**src/rtl/ula_pkg.sv**
```systemverilog
// ula_pkg: shared types and constants for the operand-loading path feeding
// the 16-bit bitwise units.
//   estado_t : loader FSM states (CARREGA_A, CARREGA_B, PRONTO)
//   BYTE_W   : data bus width in bits
package ula_pkg;

    localparam int BYTE_W = 8;

    typedef enum logic [1:0] {
        CARREGA_A = 2'd0,
        CARREGA_B = 2'd1,
        PRONTO    = 2'd2
    } estado_t;

endpackage

```
**src/rtl/carregador_operandos_montador_palavra.sv**
```systemverilog
// montador_palavra: LARGURA-bit register written one byte lane at a time.
//   clk, rst  : clock, synchronous active-high reset (clears the word)
//   we        : write enable for this cycle
//   idx       : byte lane to write (0 = least significant)
//   byte_in   : data for the selected lane
//   palavra   : registered word; unwritten lanes hold their value
module montador_palavra
    import ula_pkg::*;
#(
    parameter int LARGURA = 16,
    parameter int IW      = 1
) (
    input  logic               clk,
    input  logic               rst,
    input  logic               we,
    input  logic [IW-1:0]      idx,
    input  logic [BYTE_W-1:0]  byte_in,
    output logic [LARGURA-1:0] palavra
);

    always_ff @(posedge clk) begin
        if (rst) begin
            palavra <= '0;
        end else if (we) begin
            palavra[BYTE_W*idx +: BYTE_W] <= byte_in;
        end
    end

endmodule

```
**src/rtl/carregador_operandos.sv**
```systemverilog
// carregador_operandos: byte-serial loader assembling operands A then B
// (each LSB first) and holding them stable for the bitwise stage.
//   clk, rst             : clock, synchronous active-high reset
//   byte_in/byte_valid/byte_ready : input byte stream handshake
//   byte_par             : even-parity bit (only with CARREGADOR_PARIDADE_EN)
//   limpar               : synchronous frame abort (A/B contents kept)
//   A, B                 : registered operands
//   op_valid/op_ready    : operand handshake towards the bitwise units
//   erro                 : one-cycle pulse after a parity error
// Optional feature macro: CARREGADOR_PARIDADE_EN (parity check on bytes).
module carregador_operandos
    import ula_pkg::*;
#(
    parameter int LARGURA = 16
) (
    input  logic               clk,
    input  logic               rst,
    input  logic [7:0]         byte_in,
`ifdef CARREGADOR_PARIDADE_EN
    input  logic               byte_par,
`endif
    input  logic               byte_valid,
    output logic               byte_ready,
    input  logic               limpar,
    output logic [LARGURA-1:0] A,
    output logic [LARGURA-1:0] B,
    output logic               op_valid,
    input  logic               op_ready,
    output logic               erro
);

    localparam int BYTES = LARGURA / BYTE_W;
    localparam int IW    = (BYTES > 1) ? $clog2(BYTES) : 1;

    estado_t       estado, estado_prox;
    logic [IW-1:0] idx, idx_prox;
    logic          aceito;
    logic          par_err;
    logic          wr_ok;
    logic          ultimo;

    // byte_ready is forced low while rst is high so nothing is consumed
    // in the reset cycle.
    assign byte_ready = !rst && (estado != PRONTO);
    assign aceito     = byte_valid && byte_ready;
    assign ultimo     = (idx == IW'(BYTES - 1));
    assign op_valid   = (estado == PRONTO);

`ifdef CARREGADOR_PARIDADE_EN
    assign par_err = aceito && !limpar && (^{byte_in, byte_par});

    always_ff @(posedge clk) begin
        if (rst) erro <= 1'b0;
        else     erro <= par_err;
    end
`else
    assign par_err = 1'b0;
    assign erro    = 1'b0;
`endif

    // a byte lands in A/B only if neither limpar nor a parity error wins
    assign wr_ok = aceito && !limpar && !par_err;

    always_ff @(posedge clk) begin
        if (rst) begin
            estado <= CARREGA_A;
            idx    <= '0;
        end else begin
            estado <= estado_prox;
            idx    <= idx_prox;
        end
    end

    always_comb begin
        estado_prox = estado;
        idx_prox    = idx;
        if (limpar || par_err) begin
            estado_prox = CARREGA_A;
            idx_prox    = '0;
        end else begin
            case (estado)
                CARREGA_A, CARREGA_B: begin
                    if (aceito) begin
                        if (ultimo) begin
                            idx_prox    = '0;
                            estado_prox = (estado == CARREGA_A) ? CARREGA_B : PRONTO;
                        end else begin
                            idx_prox = idx + 1'b1;
                        end
                    end
                end
                PRONTO: begin
                    if (op_ready) begin
                        estado_prox = CARREGA_A;
                        idx_prox    = '0;
                    end
                end
                default: begin
                    estado_prox = CARREGA_A;
                    idx_prox    = '0;
                end
            endcase
        end
    end

    montador_palavra #(.LARGURA(LARGURA), .IW(IW)) u_mont_a (
        .clk     (clk),
        .rst     (rst),
        .we      (wr_ok && (estado == CARREGA_A)),
        .idx     (idx),
        .byte_in (byte_in),
        .palavra (A)
    );

    montador_palavra #(.LARGURA(LARGURA), .IW(IW)) u_mont_b (
        .clk     (clk),
        .rst     (rst),
        .we      (wr_ok && (estado == CARREGA_B)),
        .idx     (idx),
        .byte_in (byte_in),
        .palavra (B)
    );

endmodule

```
**config.mk**
```make
export PLATFORM = asap7
export DESIGN_NAME = carregador_operandos
export DESIGN_NICKNAME = d
export VERILOG_FILES = /design/src/rtl/ula_pkg.sv /design/src/rtl/carregador_operandos_montador_palavra.sv /design/src/rtl/carregador_operandos.sv
export SDC_FILE = /design/constraint.sdc
export NUM_CORES = 1
export LEC_CHECK = 0
export BUFFER_PORTS_ARGS = -buffer_cell BUFx4_ASAP7_75t_R
export CAP_MARGIN = 20
export CORE_ASPECT_RATIO = 1.75
export CORE_MARGIN = 2
export CORE_UTILIZATION = 58
export CORNER = BC
export DETAILED_ROUTE_END_ITERATION = 12
export HOLD_SLACK_MARGIN = 8.0
export PLACE_DENSITY_LB_ADDON = 0.15
export SLEW_MARGIN = 20
export SYNTH_ARGS = -nofsm -noshare
export SYNTH_HDL_FRONTEND = slang
export SYNTH_SLANG_ARGS = --single-unit
```
**constraint.sdc**
```tcl
# times in ps, capacitances in fF
create_clock -name clk -period 375 [get_ports clk]
set_clock_uncertainty 20 [all_clocks]
set_input_delay 93.75 -clock clk [delete_from_list [all_inputs] [get_ports clk]]
set_output_delay 93.75 -clock clk [all_outputs]
set_load 10 [all_outputs]
```
==> run summary, run 1 <==
The flow ran to the end, and the final reports show no timing, DRC or antenna violations. The count of buffers added on input and output ports is 46. The worst hold path cell count was 2.

INVx1 is the most common cell in the netlist. The tools report the clock network latency to the later pin of the worst-skew pair as 38 ps. Setup violations remaining at the end of the flow were counted as 0. The floorplan step defined a die boundary enclosing 114 um^2. Setup slack on the critical path of the routed design comes to 77.1 ps.

The vertical die dimension came out at 12.7 um. Setup repair after global routing left no endpoint under its margin. The logs give 184 ps for the arrival time of the worst setup path and 40.6% for the portion of the post-synthesis area used by sequential elements. The post-synthesis register bit count was 35; the number of remaining DRC errors was 0. The signal on the critical path passes through AND2x2, NOR2x1, BUFx4. For the number of placed instances with taps included, the log shows 302.

The highest attainable clock frequency is 3360 MHz, and the post-cts hold buffer count is 0. The analysis attributes to cell leakage a power of 19.9 nW. The post-synthesis average cell area is 0.120 um^2, and the number of buffers created by CTS is 5. Fraction of synthesized cell area taken by the top area cell type: 40.6%. Synthesis produced a netlist with a net count of 222.

Clock tree synthesis selected as its root buffer the cell BUFx2. The initial utilization of the core area, before any placement, comes to 61.2%. After clock tree synthesis, the clock-pin slew on the worst setup and hold paths is 25 ps.

The number of antenna diodes in the final layout is 0. In this run the critical register-to-register path is captured at u_mont_b.palavra[6]. The number of iterations in the first detailed-routing pass was 4; the final routed wirelength across all metal layers was 542 um. The tools report the routability-driven placement congestion ratio as 0.540. The M4 wirelength from detailed routing is 74 um.

STA puts the critical path data required time at 261 ps. In the global route stage, overall resource usage came out at 5.72%. Detailed routing placed a total of 259 um of wire on M3. The first-pass GRT wire length was 869 um.

The critical path is of the reg2out type. The final route contains 1911 vias. The region available for standard cell placement spans 41.1 um^2. The setup slack after placement is 90.2 ps. The category of the worst setup path launch point was a flop.

Of all nets on the critical path, the largest fanout is 17. After synthesis, the most frequently instantiated cells are 38 x INVx1, 35 x DFFHQNx1, 35 x NOR2x1. Dividing total power by cell area gives a power density of 8480 nW/um^2. The mapped netlist covers 25.2 um^2. The largest single stage delay on the critical path is 75 ps. For this design the top-level I/O count stands at 48.

The depth of the worst register-to-register path came out at 3. Among all flip-flop cells after synthesis, the most frequent one is DFFHQNx1. Across the run, the number of max-cap violations was 0.

The worst voltage drop across the vdd grid was 3.14 mV; the count of unique library cells instantiated by Yosys was 21. For the fill cell instance count of the final layout, the log shows 229. The post-synthesis cell type with the largest combined area was DFFHQNx1.

The detail route stage leaves a number of antenna-violating nets equal to 0. Registers take 10.2 um^2. The start point of the worst min-delay path was u_mont_b.palavra[10]. The total number of H-tree levels came out at 2. The count of final hold-check violations is 0. The number of global-route vias before repair was 1858.

TritonCTS built the clock tree. After the flow finishes, the layout carries non-filler instances totaling 310. The run gives 177 um as the total routed wire length on the M2 layer. Cell with the biggest individual delay on the critical path: DFFHQNx1.

Global routing finished with a remaining overflow of 0. The chip width was 8.98 um. For the violation count after the first detailed-route iteration, the log shows 73.

Of the available clock period, the critical path in the final layout requires 79.4%. The share of post-route cells with drive strength above 1 was 39.9%; the minimum period implied by the final worst setup slack was 298 ps. Compared with the post-synthesis result, the final layout area differs by 23.8%. In the final design database the tool counted 260 nets. The logs give 35 for the TritonCTS sink count and 57.0% for the tightest slew margin relative to the limit.

The total negative slack came out at 0 ps. Nature of the critical path endpoint: an output port. Synthesis produced 209 cells.

The class of the tightest hold or removal check was reg2reg. Yosys attributes the largest share of cell area to DFFHQNx1 41%, AO21x2 13%, NOR2x1 12%. Routed signal wires occupy layers up through M5. The longest clock path from root to sink contains 2 buffers. The run gives 0 as the max-slew violation count.

After detailed routing, the number of vias per cell comes to 6.16. The final routed wire length divided by cell count is 1.75 um. The actual slew at the worst max-slew pin is 138 ps, and the area occupied by multi-input gates is 11.9 um^2. The startpoint identified for the worst register-to-register timing path is idx.

The share of async-settable or async-resettable flops after synthesis was 0%. The detailed-placement wirelength estimate came out at 407 um. In this run, post-CTS repair resized a total of 0 instances. The worst hold path terminates at u_mont_b.palavra[10].

The worst register-to-register path has a setup slack of 163 ps. The number of setup buffers added after CTS is 0, and the pin count of the biggest net entering global routing is 33. The warning count from the yosys run is 1, and the number of standard-cell rows in the floorplan is 31.
==> report_power, final <==
part,total [mW],internal (mW),switching [mW]
clock network,0.0812,0.0341,0.0471
registers,0.145,0.143,0.00232
logic,0.0375,0.0131,0.0244
total,0.264,0.190,0.0739
==> cells by family after synthesis <==
logic type	Yosys count	synth area share [%]
compound gates	36	15.1
other cells	1	0.174
flops	35	40.6
simple gates	82	32.3
buf+inv	55	11.9
==> state kept, by name, summed over array words and instances (netlist names) <==
signal and flops:
u_mont_a.palavra 16, u_mont_b.palavra 16, estado 2, idx 1
==> worst max-delay path by stage <==
stage	startpoint	endpoint	slack [ps]
finish	estado[0]	byte_ready	77
global route	estado[0]	byte_ready	74
CTS	estado[0]	byte_ready	81
detailed placement	rst	u_mont_a.palavra[9]	90
global placement	rst	u_mont_a.palavra[7]	92
floorplan	rst	byte_ready	88
==> area by class of cell <==
class | count | share of cell area, %
clock buffer | 8 | 2.15
inverter | 39 | 5.52
multi-input combinational | 118 | 38.2
sequential | 35 | 32.8
tap | 62 | 5.81
tie | 1 | 0.140
timing repair buffer | 47 | 15.4
==> worst max-delay path: cells and delay by family (launching register included) <==
family	cells	cell delay, ps
and+or+nand+nor	2	41
DFF	1	75
buffers and inverters	1	25
==> placed cells by master, fill, tap and decap left out <==
cell type / count
OR2x2: 1
INVx1: 38
AND2x2: 3
AND5x1: 21
OR3x1: 1
OA211x2: 1
AO21x2: 32
INVx2: 1
OR4x2: 4
BUFx3: 1
BUFx2: 6
NOR2x1: 35
AO21x1: 1
OA31x2: 1
BUFx4f: 2
TIELOx1: 1
OA21x2: 1
DFFHQNx1: 35
AND3x1: 1
AND4x1: 15
NAND2x1: 1
BUFx4: 46
==> through the flow <==
step	area, um^2	hold slack (ps)	utilization [%]	total power, mW
floorplan	25.2	30.4	-	0.178
global placement	30.5	32.4	74.1	0.188
detailed placement	30.5	32.3	74.1	0.189
CTS	31.1	33.1	75.7	0.264
global route	31.1	34.4	75.7	0.268
finish	31.1	32.8	75.7	0.264
==> metal layers <==
layer	up-vias	GRT usage, %
M1	786	-
M2	947	11.1
M3	140	11.2
M4	38	3.09
M5	0	2.56
M6	0	0
M7	-	0
(Power assumes the default switching activity.)
==> run 2: changes to the inputs <==
--- a/config.mk
+++ b/config.mk
@@ -9,7 +9,7 @@
 export CAP_MARGIN = 20
 export CORE_ASPECT_RATIO = 1.75
 export CORE_MARGIN = 2
-export CORE_UTILIZATION = 58
+export CORE_UTILIZATION = 54
 export CORNER = BC
 export DETAILED_ROUTE_END_ITERATION = 12
 export HOLD_SLACK_MARGIN = 8.0
==> constraint.sdc (replaced) <==
# times in ps, capacitances in fF
create_clock -name clk -period 281 [get_ports clk]
set_clock_uncertainty 20 [all_clocks]
set_input_delay 70.25 -clock clk [delete_from_list [all_inputs] [get_ports clk]]
set_output_delay 70.25 -clock clk [all_outputs]
set_load 10 [all_outputs]
==> run summary, run 2 (same netlist as run 1, synthesis figures left out) <==
The ratio of total power to cell area came out at 11500 nW/um^2 (+36%). The tools report the number of buffers created by CTS as 5 (unchanged). Leaving out fill and tap cells, the most frequent cell in the layout is BUFx4. M3 wirelength from detailed routing: 290 um (+12%). The clock tree buffer depth came out at 2 (unchanged).

STA classifies the critical path endpoint as an output port. The TritonCTS sink count was 35 (unchanged). TritonCTS built the clock tree. The top cell types in the final layout, fill and taps aside, are 46 x BUFx4, 38 x INVx1, 35 x NOR2x1, 35 x DFFHQNx1, 32 x AO21x2. The number of gates resized after cts is 0 (unchanged), and the post-cts hold buffer count is 0 (unchanged).

The worst hold path belongs to the class reg2reg. The number of port buffers was 46 (unchanged); the boundary pin count was 48 (unchanged). For this run, the top clock speed supported by timing is 3960 MHz.

The clock transition at the register clock pins on the worst setup and hold paths after CTS came out at 23 ps (-2 ps). The run gives 5.66 mV (+81%) as the worst voltage drop across the vdd grid. Pin count of the biggest net entering global routing: 33 (unchanged).

The layout overhead on the synthesized area came out at 25.6%. The switching power as a share of total power works out to 27.0% (-1.0 points). The tools report the final routed wirelength across all metal layers as 566 um (+4.4%).

The run finished with clean final reports. The antenna diode count was 0 (unchanged); the setup slack after placement was 38.2 ps (-52.0 ps). The tools report the power dissipated by switching net loads as 98.2 uW (+33%). The total number of H-tree levels was 2 (unchanged); the aggregate global routing overflow was 0 (unchanged). The run gives 191 ps (-70 ps) as the critical path required time. The run gives 5.77% (+0.047 points) as the overall fraction of global-route tracks in use. Area after detailed placement: 30.9 um^2 (+1.2%).

The vertical die dimension is 13.0 um (+2.5%). The total negative slack is 0 ps (unchanged). The logs give 4 (unchanged) for the number of iterations in the first detailed-routing pass and 43.9 um^2 (+6.6%) for the core area. The number of remaining DRC errors was 0 (unchanged); the share of total power in the clock network was 32.7% (+1.9 points). The logs give 113 (+55%) for the violation count after the first detailed-route iteration and 20.4 nW (+2.6%) for the leakage dissipation. The path type of the worst setup path is reg2out. For the total internal power, the log shows 266 uW (+40%). The detailed-placement wirelength estimate was 432 um (+6.1%).

The run gives 53 um (-28%) as the M4 wirelength from detailed routing. Max-slew violation count: 0 (unchanged). The run gives 0.539 (-0.17%) as the routability-driven placement congestion ratio. The run gives 904 um (+4.0%) as the first-pass GRT wire length. The effective utilization at floorplan came out at 57.3% (-3.8 points).

For the number of setup buffers added after CTS, the log shows 0 (unchanged). The post-layout instance area is 31.6 um^2 (+1.5%), and the final critical-path share of the clock period is 89.9%. The number of max-cap violations is 0 (unchanged), and the chip width is 9.16 um (+2.0%). For the total routed wire length on the M2 layer, the log shows 187 um (+5.6%). For the arrival time of the worst setup path, the log shows 162 ps (-22 ps). The die footprint was 119 um^2 (+4.6%).

The logs give 1949 (+2.0%) for the via count of the routed design and 28.4 ps (-48.7 ps) for the post-layout worst setup margin. The number of standard-cell rows in the floorplan was 32 (+3.2%); the final-stage net count was 263 (+1.2%). The run gives 0 (unchanged) as the total of endpoints with negative setup slack in the final report. The count of final hold-check violations was 0 (unchanged); the minimum period implied by the final worst setup slack was 253 ps. The tools report the share of power burned in combinational logic as 14.3% (about the same).

Highest net fanout along the worst path: 7 (-10). The actual slew at the worst max-slew pin came out at 79.4 ps (-58.2 ps). The clock network latency to the later pin of the worst-skew pair is 37 ps (about the same), and the number of global-route vias before repair is 1827 (-1.7%). Share of post-route cells with drive strength above 1: 40.6% (+0.72 points). The detail-routed via count per cell works out to 6.19 (+0.37%). Setup repair after global routing left no endpoint under its margin. The tightest slew margin relative to the limit is 75.2% (+18 points), and the sequential share of power is 53.0% (-2.0 points). The largest registers in the layout are u_mont_a.palavra (16), u_mont_b.palavra (16), estado (2). The tools report the category of the worst setup path launch point as a flop.

Clock tree synthesis selected as its root buffer the cell BUFx2. The number of antenna-violating nets in the routed design is 0 (unchanged), and the final routed wire length divided by cell count is 1.80 um (+2.8%).
[run 2: layout make-up]
cell class                 count  area, um^2
multi-input combinational    118        11.9
tie                            1      0.0437
tap                           64        1.87
sequential                    35        10.2
inverter                      39        1.72
clock buffer                   8       0.744
fill                         264        12.3
timing repair buffer          50        5.10
[run 2: power by group through the flow]
stage                     Clock (mW)  Sequential, mW  Combinational (mW)
final                          0.119           0.193              0.0521
after CTS                      0.120           0.193              0.0522
after global placement             0           0.200              0.0519
after detailed placement           0           0.201              0.0521
after global routing           0.126           0.193              0.0538
after floorplan                    0           0.201              0.0372
[run 2: through the flow]
step | util, % | total power [mW] | std cells | hold WS, ps
6_report | 72.0 | 0.364 | 315 | 33.0
2_1_floorplan | - | 0.238 | 209 | 30.4
5_1_grt | 72.0 | 0.373 | 315 | 34.4
4_1_cts | 72.0 | 0.365 | 315 | 33.1
3_3_place_gp | 70.3 | 0.252 | 307 | 32.4
3_5_place_dp | 70.3 | 0.253 | 307 | 32.2
[run 2: worst paths after layout]
kind | slack (ps) | to | startpoint | depth (start not counted)
min reg2reg | 33 | u_mont_b.palavra[14] | u_mont_b.palavra[14] | 2
max reg2reg | 95 | u_mont_b.palavra[5] | idx | 4
min | 33 | u_mont_b.palavra[14] | u_mont_b.palavra[14] | 2
max | 28 | byte_ready | estado[1] | 4
[run 2: critical path, cell delays in order (launching register included)]
cell and delay (ps):
DFFHQNx1 53, INVx1 17, AND2x2 20, NOR2x1 7, BUFx4 27
[run 2: layer usage]
metal / vias to the layer above / GRT usage, % / part of all wire (%)
M7: - / 0 / 0
M6: 0 / 0 / 0
M5: 0 / 2.54 / 6.2
M4: 35 / 2.72 / 9.4
M3: 117 / 12.0 / 51
M2: 1005 / 10.7 / 33
M1: 792 / - / -
